$ cat src/rtl/logic_unit_arbiter.sv
// Round-robin shared bitwise logic unit (AND/OR/XOR/NOR) for NREQ requesters, with a
// one-entry registered result slot drained through a valid/ready handshake.
module logic_unit_arbiter #(
  parameter int unsigned WIDTH = 64,
  parameter int unsigned NREQ  = 4,
  localparam int unsigned IDW  = $clog2(NREQ)
) (
  input  logic                  clk,
  input  logic                  reset,
  input  logic [NREQ-1:0]       req,
  input  logic [NREQ*WIDTH-1:0] opA,
  input  logic [NREQ*WIDTH-1:0] opB,
  input  logic [NREQ*2-1:0]     opSel,
  output logic [NREQ-1:0]       gnt,
  output logic                  resValid,
  input  logic                  resReady,
  output logic [IDW-1:0]        resId,
  output logic [WIDTH-1:0]      result
);

  typedef enum logic [0:0] {StEmpty, StFull} slot_state_e;

  slot_state_e      state_q, state_d;
  logic [WIDTH-1:0] result_q, result_d;
  logic [IDW-1:0]   res_id_q, res_id_d;
  logic [IDW-1:0]   ptr_q, ptr_d;

  logic [WIDTH-1:0] op_a   [NREQ];
  logic [WIDTH-1:0] op_b   [NREQ];
  logic [1:0]       op_sel [NREQ];

  logic             found;
  logic [IDW-1:0]   win;
  logic             can_accept;
  logic             grant_en;
  logic [WIDTH-1:0] lu_res;

  always_comb begin
    for (int unsigned i = 0; i < NREQ; i++) begin
      op_a[i]   = opA[i*WIDTH +: WIDTH];
      op_b[i]   = opB[i*WIDTH +: WIDTH];
      op_sel[i] = opSel[i*2 +: 2];
    end
  end

  // First pending request at or after ptr_q, wrapping modulo NREQ.
  always_comb begin
    int unsigned    idx;
    logic [IDW-1:0] idx_w;
    found = 1'b0;
    win   = '0;
    idx   = 0;
    idx_w = '0;
    for (int unsigned k = 0; k < NREQ; k++) begin
      idx = {{(32-IDW){1'b0}}, ptr_q} + k;
      if (idx >= NREQ) begin
        idx = idx - NREQ;
      end
      idx_w = idx[IDW-1:0];
      if (!found && req[idx_w]) begin
        found = 1'b1;
        win   = idx_w;
      end
    end
  end

  assign can_accept = (state_q == StEmpty) || resReady;
  assign grant_en   = !reset && can_accept && found;

  always_comb begin
    gnt = '0;
    if (grant_en) begin
      gnt[win] = 1'b1;
    end
  end

  always_comb begin
    lu_res = '0;
    unique case (op_sel[win])
      2'b00: lu_res = op_a[win] & op_b[win];
      2'b01: lu_res = op_a[win] | op_b[win];
      2'b10: lu_res = op_a[win] ^ op_b[win];
      2'b11: lu_res = ~(op_a[win] | op_b[win]);
    endcase
  end

  // An accept always (re)loads the slot, so a drain and an accept in the same cycle
  // keep it full with no bubble.
  always_comb begin
    state_d  = state_q;
    result_d = result_q;
    res_id_d = res_id_q;
    ptr_d    = ptr_q;
    if (grant_en) begin
      state_d  = StFull;
      result_d = lu_res;
      res_id_d = win;
      ptr_d    = (win == IDW'(NREQ - 1)) ? '0 : win + IDW'(1);
    end else if ((state_q == StFull) && resReady) begin
      state_d = StEmpty;
    end
  end

  always_ff @(posedge clk) begin
    if (reset) begin
      state_q  <= StEmpty;
      result_q <= '0;
      res_id_q <= '0;
      ptr_q    <= '0;
    end else begin
      state_q  <= state_d;
      result_q <= result_d;
      res_id_q <= res_id_d;
      ptr_q    <= ptr_d;
    end
  end

  assign resValid = (state_q == StFull);
  assign resId    = res_id_q;
  assign result   = result_q;

endmodule

$ cat config.mk
export PLATFORM = asap7
export DESIGN_NAME = logic_unit_arbiter
export DESIGN_NICKNAME = d
export VERILOG_FILES = /design/src/rtl/logic_unit_arbiter.sv
export SDC_FILE = /design/constraint.sdc
export NUM_CORES = 1
export LEC_CHECK = 0
export BUFFER_PORTS_ARGS = -buffer_cell BUFx2_ASAP7_75t_R
export CELL_PAD_IN_SITES_DETAIL_PLACEMENT = 1
export CELL_PAD_IN_SITES_GLOBAL_PLACEMENT = 1
export CORE_AREA = 1 1 23.5 23.7
export CORNER = BC
export CTS_CLUSTER_DIAMETER = 8
export DETAILED_ROUTE_END_ITERATION = 8
export DIE_AREA = 0 0 24.5 24.7
export PLACE_DENSITY_LB_ADDON = 0.05
export SYNTH_ARGS = -nofsm -noshare
export SYNTH_HDL_FRONTEND = slang
export SYNTH_SLANG_ARGS = --single-unit
$ cat constraint.sdc
# times in ps, capacitances in fF
create_clock -name clk -period 360 [get_ports clk]
set_input_delay 18 -clock clk [delete_from_list [all_inputs] [get_ports clk]]
set_output_delay 18 -clock clk [all_outputs]
set_load 1 [all_outputs]
$ cat asap7_excerpts/config.mk
# From asap7/config.mk (excerpt)
# The design's config.mk overrides what is set with ?=.
export DONT_USE_CELLS          = *x1p*_ASAP7* *xp*_ASAP7*
export DONT_USE_CELLS          += SDF* ICG*
export PLACE_DENSITY ?= 0.60
export MIN_ROUTING_LAYER       ?= M2
export MIN_CLK_ROUTING_LAYER   ?= M4
export MAX_ROUTING_LAYER       ?= M7
$ cat asap7_excerpts/tech.lef
# From asap7/lef/asap7_tech_1x_201209.lef (excerpt)
LAYER M1
  TYPE ROUTING ;
  DIRECTION VERTICAL ;
  PITCH 0.036 ;
  WIDTH 0.018 ;
END M1
LAYER M2
  TYPE ROUTING ;
  DIRECTION HORIZONTAL ;
  WIDTH 0.018 ;
  PITCH 0.045 0.036 ;
END M2
LAYER M3
  TYPE ROUTING ;
  DIRECTION VERTICAL ;
  PITCH 0.036 ;
  WIDTH 0.018 ;
END M3
LAYER M4
  TYPE ROUTING ;
  DIRECTION HORIZONTAL ;
  PITCH 0.048 ;
  WIDTH 0.024 ;
END M4
LAYER M5
  TYPE ROUTING ;
  DIRECTION VERTICAL ;
  PITCH 0.048 ;
  WIDTH 0.024 ;
END M5
LAYER M6
  TYPE ROUTING ;
  DIRECTION HORIZONTAL ;
  PITCH 0.064 ;
  WIDTH 0.032 ;
END M6
LAYER M7
  TYPE ROUTING ;
  DIRECTION VERTICAL ;
  PITCH 0.064 ;
  WIDTH 0.032 ;
  TYPE ROUTING ;
  DIRECTION VERTICAL ;
END M7
# From asap7/lef/asap7sc7p5t_28_R_1x_220121a.lef (excerpt)
SITE asap7sc7p5t
  CLASS CORE ;
  SIZE 0.054 BY 0.270 ;
END asap7sc7p5t
$ cat asap7_excerpts/setRC.tcl
# From asap7/setRC.tcl (excerpt)
# kohm/um and fF/um, for estimates until the routed wires are extracted.
set_layer_rc -layer M2 -resistance 4.62311E-02 -capacitance 1.84542E-01
set_layer_rc -layer M3 -resistance 3.63251E-02 -capacitance 1.53955E-01
set_layer_rc -layer M4 -resistance 2.03083E-02 -capacitance 1.89434E-01
set_layer_rc -layer M5 -resistance 1.93005E-02 -capacitance 1.71593E-01
set_layer_rc -layer M6 -resistance 1.18619E-02 -capacitance 1.76146E-01
set_layer_rc -layer M7 -resistance 1.25311E-02 -capacitance 1.47030E-01
set_wire_rc -signal -resistance 3.23151E-02 -capacitance 1.73323E-01
set_wire_rc -clock -resistance 5.13971E-02 -capacitance 1.44549E-01
$ cat asap7_excerpts/cells.lib
/* Excerpt of the cell library that the flow read, with its values unchanged. It holds, for a
   selection of cell families, the type with the most instances after synthesis. Some cells of the
   worst setup path after layout are included. Delay tables are given for some arcs of that path,
   cut to the rows and columns near its slews and loads. Of an arc's conditions, only those that set
   its delay on the path are kept. Further tables are examples, with their first few index points
   only. Units and nominal conditions, the same in each file, are given once. Other cells,
   attributes and tables are omitted. */
/* asap7/lib/NLDM/asap7sc7p5t_INVBUF_RVT_FF_nldm_220122.lib.gz */
library (asap7sc7p5t_INVBUF_RVT_FF_nldm_211120) {
  delay_model : table_lookup;
  capacitive_load_unit (1,ff);
  leakage_power_unit : "1pW";
  time_unit : "1ps";
  voltage_unit : "1V";
  input_threshold_pct_fall : 50;
  input_threshold_pct_rise : 50;
  nom_temperature : 0;
  nom_voltage : 0.77;
  output_threshold_pct_fall : 50;
  output_threshold_pct_rise : 50;
  slew_lower_threshold_pct_fall : 10;
  slew_lower_threshold_pct_rise : 10;
  slew_upper_threshold_pct_fall : 90;
  slew_upper_threshold_pct_rise : 90;
  operating_conditions (PVT_0P77V_0C) {
    process : 1;
    temperature : 0;
    voltage : 0.77;
  }
  cell (BUFx2_ASAP7_75t_R) {
    area : 0.0729;
    leakage_power () {
      value : 86.9786;
    }
    pin (Y) {
      direction : output;
      function : "A";
    }
    pin (A) {
      direction : input;
      capacitance : 0.577042;
    }
  }
  cell (INVx1_ASAP7_75t_R) {
    area : 0.04374;
    leakage_power () {
      value : 32.6162;
    }
    pin (Y) {
      direction : output;
      function : "!A";
    }
    pin (A) {
      direction : input;
      capacitance : 0.683716;
    }
  }
}
/* asap7/lib/NLDM/asap7sc7p5t_OA_RVT_FF_nldm_211120.lib.gz */
library (asap7sc7p5t_OA_RVT_FF_nldm_211120) {
  lu_table_template (delay_template_7x7_x1) {
    variable_1 : input_net_transition;
    variable_2 : total_output_net_capacitance;
  }
  cell (OAI22x1_ASAP7_75t_R) {
    area : 0.1458;
    pin (Y) {
      direction : output;
      function : "(!A1 * !A2) + (!B1 * !B2)";
      timing () {
        related_pin : "B1";
        timing_sense : negative_unate;
        timing_type : combinational;
        when : "(A1 * A2 * !B2)";
        cell_rise (delay_template_7x7_x1) {
          index_1 ("20, 40");
          index_2 ("0.72, 1.44, 2.88");
          values ( \
            "12.2839, 14.3653, 18.1812", \
            "15.2941, 17.7938, 22.257" \
          );
        }
      }
    }
    pin (A1) {
      direction : input;
      capacitance : 1.19764;
    }
    pin (A2) {
      direction : input;
      capacitance : 1.33519;
    }
    pin (B1) {
      direction : input;
      capacitance : 1.10439;
    }
    pin (B2) {
      direction : input;
      capacitance : 1.24926;
    }
  }
}
/* asap7/lib/NLDM/asap7sc7p5t_SIMPLE_RVT_FF_nldm_211120.lib.gz */
library (asap7sc7p5t_SIMPLE_RVT_FF_nldm_250407) {
  lu_table_template (delay_template_7x7) {
    variable_1 : input_net_transition;
    variable_2 : total_output_net_capacitance;
  }
  power_lut_template (power_template_7x7) {
    variable_1 : input_transition_time;
    variable_2 : total_output_net_capacitance;
  }
  cell (AND4x1_ASAP7_75t_R) {
    area : 0.10206;
    cell_leakage_power : 60.849;
    leakage_power () {
      value : 60.849;
    }
    pin (Y) {
      direction : output;
      function : "(A * B * C * D)";
      timing () {
        related_pin : "D";
        timing_sense : positive_unate;
        timing_type : combinational;
        cell_fall (delay_template_7x7) {
          index_1 ("5, 10, 20");
          index_2 ("2.88, 5.76, 11.52");
          values ( \
            "17.524, 24.3271, 37.7117", \
            "19.234, 26.0408, 39.426", \
            "22.2957, 29.1226, 42.5212" \
          );
        }
      }
    }
    pin (A) {
      direction : input;
      capacitance : 0.65759;
    }
    pin (B) {
      direction : input;
      capacitance : 0.613859;
    }
    pin (C) {
      direction : input;
      capacitance : 0.612111;
    }
    pin (D) {
      direction : input;
      capacitance : 0.630056;
    }
  }
  cell (OR3x1_ASAP7_75t_R) {
    area : 0.08748;
    cell_leakage_power : 72.8067;
    leakage_power () {
      value : 72.8067;
    }
    pin (Y) {
      direction : output;
      function : "(A) + (B) + (C)";
      timing () {
        related_pin : "B";
        timing_sense : positive_unate;
        timing_type : combinational;
        cell_fall (delay_template_7x7) {
          index_1 ("80, 160, 320");
          index_2 ("0.72, 1.44");
          values ( \
            "31.447, 34.216", \
            "40.3625, 43.3191", \
            "54.7927, 58.0733" \
          );
        }
      }
      internal_power () {
        related_pin : "C";
        rise_power (power_template_7x7) {
          index_1 ("5, 10, 20");
          index_2 ("0.72, 1.44");
          values ( \
            "0.327337, 0.338049", \
            "0.319188, 0.327706", \
            "0.311544, 0.319161" \
          );
        }
      }
    }
    pin (A) {
      direction : input;
      capacitance : 0.653695;
    }
    pin (B) {
      direction : input;
      capacitance : 0.613187;
    }
    pin (C) {
      direction : input;
      capacitance : 0.646268;
    }
  }
}
/* asap7/lib/NLDM/asap7sc7p5t_SEQ_RVT_FF_nldm_220123.lib */
library (asap7sc7p5t_SEQ_RVT_FF_nldm_220123) {
  lu_table_template (delay_template_7x7) {
    variable_1 : input_net_transition;
    variable_2 : total_output_net_capacitance;
  }
  cell (DFFHQNx1_ASAP7_75t_R) {
    area : 0.2916;
    pin (QN) {
      direction : output;
      function : "IQN";
      timing () {
        related_pin : "CLK";
        timing_sense : non_unate;
        timing_type : rising_edge;
        cell_fall (delay_template_7x7) {
          index_1 ("10, 20");
          index_2 ("2.88, 5.76, 11.52");
          values ( \
            "43.095, 51.954, 66.7169", \
            "45.8049, 54.6668, 69.46" \
          );
        }
      }
    }
    pin (CLK) {
      direction : input;
      capacitance : 0.52201;
    }
    pin (D) {
      direction : input;
      capacitance : 0.62135;
    }
    ff (IQN,IQNN) {
      clocked_on : "CLK";
      next_state : "!D";
    }
  }
}
Use of the excerpt's cells after synthesis:

Cells by type
* INVx1: count 589, total area 25.763 µm²
* OR3x1: count 516, total area 45.140 µm²
* AND4x1: count 129, total area 13.166 µm²
* BUFx2: count 112, total area 8.165 µm²
* DFFHQNx1: count 69, total area 20.120 µm²
* OAI22x1: count 64, total area 9.331 µm²
* types not in the excerpt (24): count 439, total area 52.925 µm²
* total: count 1918, total area 174.610 µm²

Worst setup path after layout, arc by arc:

Loads are pin plus wire capacitance. Wire resistance can move a delay away from a plain table lookup.

* kind: register to register
* launch clock arrival: 41.5 ps

Arcs
* DFFHQNx1: pins CLK->QN, edges rise->fall, input wire delay 0.0 ps, slew at the input 12.2 ps, load capacitance 4.34 fF, cell delay 48.0 ps, output arrival 89.5 ps
* INVx1: pins A->Y, edges fall->rise, input wire delay 0.2 ps, slew at the input 33.1 ps, load capacitance 2.42 fF, cell delay 17.8 ps, output arrival 107.5 ps
* AO211x2: pins A1->Y, edges rise->rise, input wire delay 0.2 ps, slew at the input 22.6 ps, load capacitance 1.95 fF, cell delay 26.5 ps, output arrival 134.1 ps
* AOI21x1: pins A1->Y, edges rise->fall, input wire delay 0.1 ps, slew at the input 11.1 ps, load capacitance 12.44 fF, cell delay 30.8 ps, output arrival 165.0 ps
* BUFx6f: pins A->Y, edges fall->fall, input wire delay 1.0 ps, slew at the input 62.3 ps, load capacitance 59.06 fF, cell delay 32.0 ps, output arrival 198.1 ps
* OR3x1: pins B->Y, edges fall->fall, input wire delay 40.5 ps, slew at the input 133.0 ps, load capacitance 0.69 fF, cell delay 37.2 ps, output arrival 275.8 ps
* AND4x1: pins D->Y, edges fall->fall, input wire delay 0.1 ps, slew at the input 10.6 ps, load capacitance 4.84 fF, cell delay 23.1 ps, output arrival 299.0 ps
* XOR2x2: pins B->Y, edges fall->rise, input wire delay 1.8 ps, slew at the input 28.7 ps, load capacitance 1.06 fF, cell delay 29.6 ps, output arrival 330.3 ps
* AOI211x1: pins A2->Y, edges rise->fall, input wire delay 0.1 ps, slew at the input 8.2 ps, load capacitance 1.17 fF, cell delay 14.3 ps, output arrival 344.7 ps
* OAI22x1: pins B1->Y, edges fall->rise, input wire delay 0.1 ps, slew at the input 22.1 ps, load capacitance 0.67 fF, cell delay 12.5 ps, output arrival 357.3 ps

* arrival: 357.3 ps
* data required time: 388.9 ps
* setup slack: 31.6 ps

==> reports/qor.yml <==
p_sw_mw: 1.07
setup_slack_ps: 31.6
path_max_fanout: 75
core.rowCount: 83
ys_seq_elements: 69
clk_latency_ps: 42
fin_nets: 2927
critPathKind: "flop to flop"
rsz0062_at_grt: "no"
synth_most_common_cell: "INVx1"
pre_cts_ws_ps: 50.7
drv_cap: 0
path_cells: "INVx1 > AO211x2 > AOI21x1 > BUFx6f > OR3x1 > AND4x1 > XOR2x2 > AOI211x1 > OAI22x1"
antenna_left: 0
h-tree-depth: 3
setup_tns_ps: 0
numCtsBuffers: 9
grt_usage: 0.123
netlist_area_um2: 175
cts_root_buffer: "BUFx8"
finalWirelength_um: 6390
post_cts_resized: 0
ir_drop_mv: 3.17
synth_top_area_frac: 0.259
grt_max_degree: 79
clock_power_share: 0.117
wl_m3_um: 2680
clock_sinks: 69
postLayoutCoreUtil: 0.433
slew_headroom: 0.492
vias: 18000
status: "complete, no violations"
dr_wl_m4_um: 804
area.growth.synth_to_final_pct: 24.7
tritoncts: "built"
diodes: 0
synth_nets: 2445
synthCells: 1918
drtPass1Iterations: 4
syn_avg_cell_area_um2: 0.0910
critical_path.max_stage_delay_ps: 48
io_buffers: 597
die_y_um: 24.7
coreArea_um2: 503
hp-class: "input pin to flop"
drt-m2-wl_um: 2340
grt_pass1_wl_um: 9440
crit_path_start_kind: "flop"
ys_async_sr_fraction: 0
critPathArrivalTime_ps: 357
drive_gt1_frac: 0.333
clock.fmax_mhz: 3050
wl_per_cell_um: 2.49
fin_crit_ps: 328
die-width_um: 24.5
finalSetupViolCount: 0
netlist_top_cells_count: "INVx1, OR3x1, AND4x1"
cp-end-kind: "flop"
hold_ws_ps: 7.91
crit_buf_inv: 2
p_int_mw: 1.47
start_util: 0.347
tightest_slew_ps: 162
viasPerCell: 7.00
fillCellCount: 4040
synth-main-ff-cell: "DFFHQNx1"
clock_path_buffers: 2
cp.required_ps: 389
pin_count: 598
place_congestion: 0.590
swShare: 0.421
cts_setup_buffers: 0
yosysTopAreaCell: "OR3x1"
hpwl_um: 5100
finalHoldViolations: 0
synthTopCellsByArea: "OR3x1, INVx1, DFFHQNx1"
synth_cell_types: 30
cpMaxStageDelayCell: "DFFHQNx1"
p_per_area_nw_per_um2: 11600
drtIter0Drc: 319
clock-skew-final_ps: 1.64
grt_pass1_vias: 17700
die_area_um2: 605
crit_family: "compound AO/OA/AOI/OAI gates"
path_clk_slew_ps: 12
ys_warn_count: 1
drc: 0
fin_crit_sh: 0.912
seq_power_share: 0.180
ys_seq_area_frac: 0.115
slew_viol_final: 0
grt_overflow: 0
p_comb_frac: 0.703
p_leak_nw: 139
cell type report:
type                    count  area (um2)  share of cell area
clock inverters             2       0.146            0.000670
multi-input cells        1095         116               0.532
inverters                 589        25.8               0.118
well taps                 166        4.84              0.0222
clock buffers              14        2.39              0.0110
flip-flops and latches     69        20.1              0.0924
repair buffers            636        48.7               0.224
metal layers:
| metal | global-route usage | vias to the layer above |
|---|---|---|
| M1 | - | 7230 |
| M2 | 0.260 | 9306 |
| M3 | 0.224 | 1096 |
| M4 | 0.0624 | 365 |
| M5 | 0.0652 | 4 |
| M6 | 0 | 0 |
| M7 | 0 | - |
power groups by stage:
stage | logic [mW] | registers (mW) | clock network (mW)
5_1_grt | 1.87 | 0.461 | 0.309
2_1_floorplan | 1.47 | 0.460 | 0
4_1_cts | 1.79 | 0.457 | 0.300
6_report | 1.78 | 0.457 | 0.296
3_5_place_dp | 1.79 | 0.467 | 0
3_3_place_gp | 1.77 | 0.466 | 0
worst paths after layout:
| check | startpoint | endpoint | slack, ps | cells past startpoint |
|---|---|---|---|---|
| min | reset | resValid$_SDFFE_PP0P_ | 8 | 3 |
| max | ptr_q[1]$_SDFFE_PP0P_ | result[40]$_SDFFE_PP0P_ | 32 | 9 |
| min reg2reg | result[15]$_SDFFE_PP0P_ | result[15]$_SDFFE_PP0P_ | 35 | 1 |
| max reg2reg | ptr_q[1]$_SDFFE_PP0P_ | result[40]$_SDFFE_PP0P_ | 32 | 9 |
tightest hold or removal path, cell delays in order:
cell,delay [ps]
BUFx2,13
INVx1,13
OA21x2,16
sequential cells by signal, summed over array words and instances, names as in the netlist:
register  cells
resValid      1
result       64
resId         2
ptr_q         2
through the flow:
step                area, um2  cells  total power [mW]
finish                    218   2571              2.53
global route              218   2571              2.64
CTS                       218   2571              2.55
detailed placement        215   2554              2.25
global placement          215   2554              2.23
floorplan                 175   1918              1.93
repair_timing:
item,4_1_cts,5_1_grt
setup endpoints to repair,0,0
hold endpoints to repair,1,0
hold buffers,1,0
logic make-up after synthesis:
| kind of cell | share of synthesized area |
|---|---|
| fa+ha+maj | 0.0481 |
| buf+inv | 0.222 |
| flops | 0.115 |
| simple gates | 0.384 |
| compound gates | 0.170 |
| xor+xnor | 0.0605 |
layout by cell type (no fill, tap or decap):
cell	n
AO21x1	66
OR4x2	1
MAJx2	64
BUFx6f	18
AO21x2	2
INVx1	589
NOR2x1	2
AND2x2	5
BUFx3	18
AO22x1	2
AO211x2	1
AOI221x1	1
AND4x2	1
NAND2x1	28
AO221x2	1
OR2x2	1
BUFx8	9
BUFx24	3
OAI21x1	1
OR3x1	516
AND3x1	60
OA21x2	2
NAND2x2	1
XNOR2x2	5
DFFHQNx1	69
AND4x1	128
AOI211x1	64
XOR2x2	51
XNOR2x1	8
AOI21x1	3
INVx3	2
XOR2x1	1
OAI22x1	64
OR4x1	1
BUFx4f	2
OA211x2	15
BUFx2	600
Power figures use the tool's default switching activity.
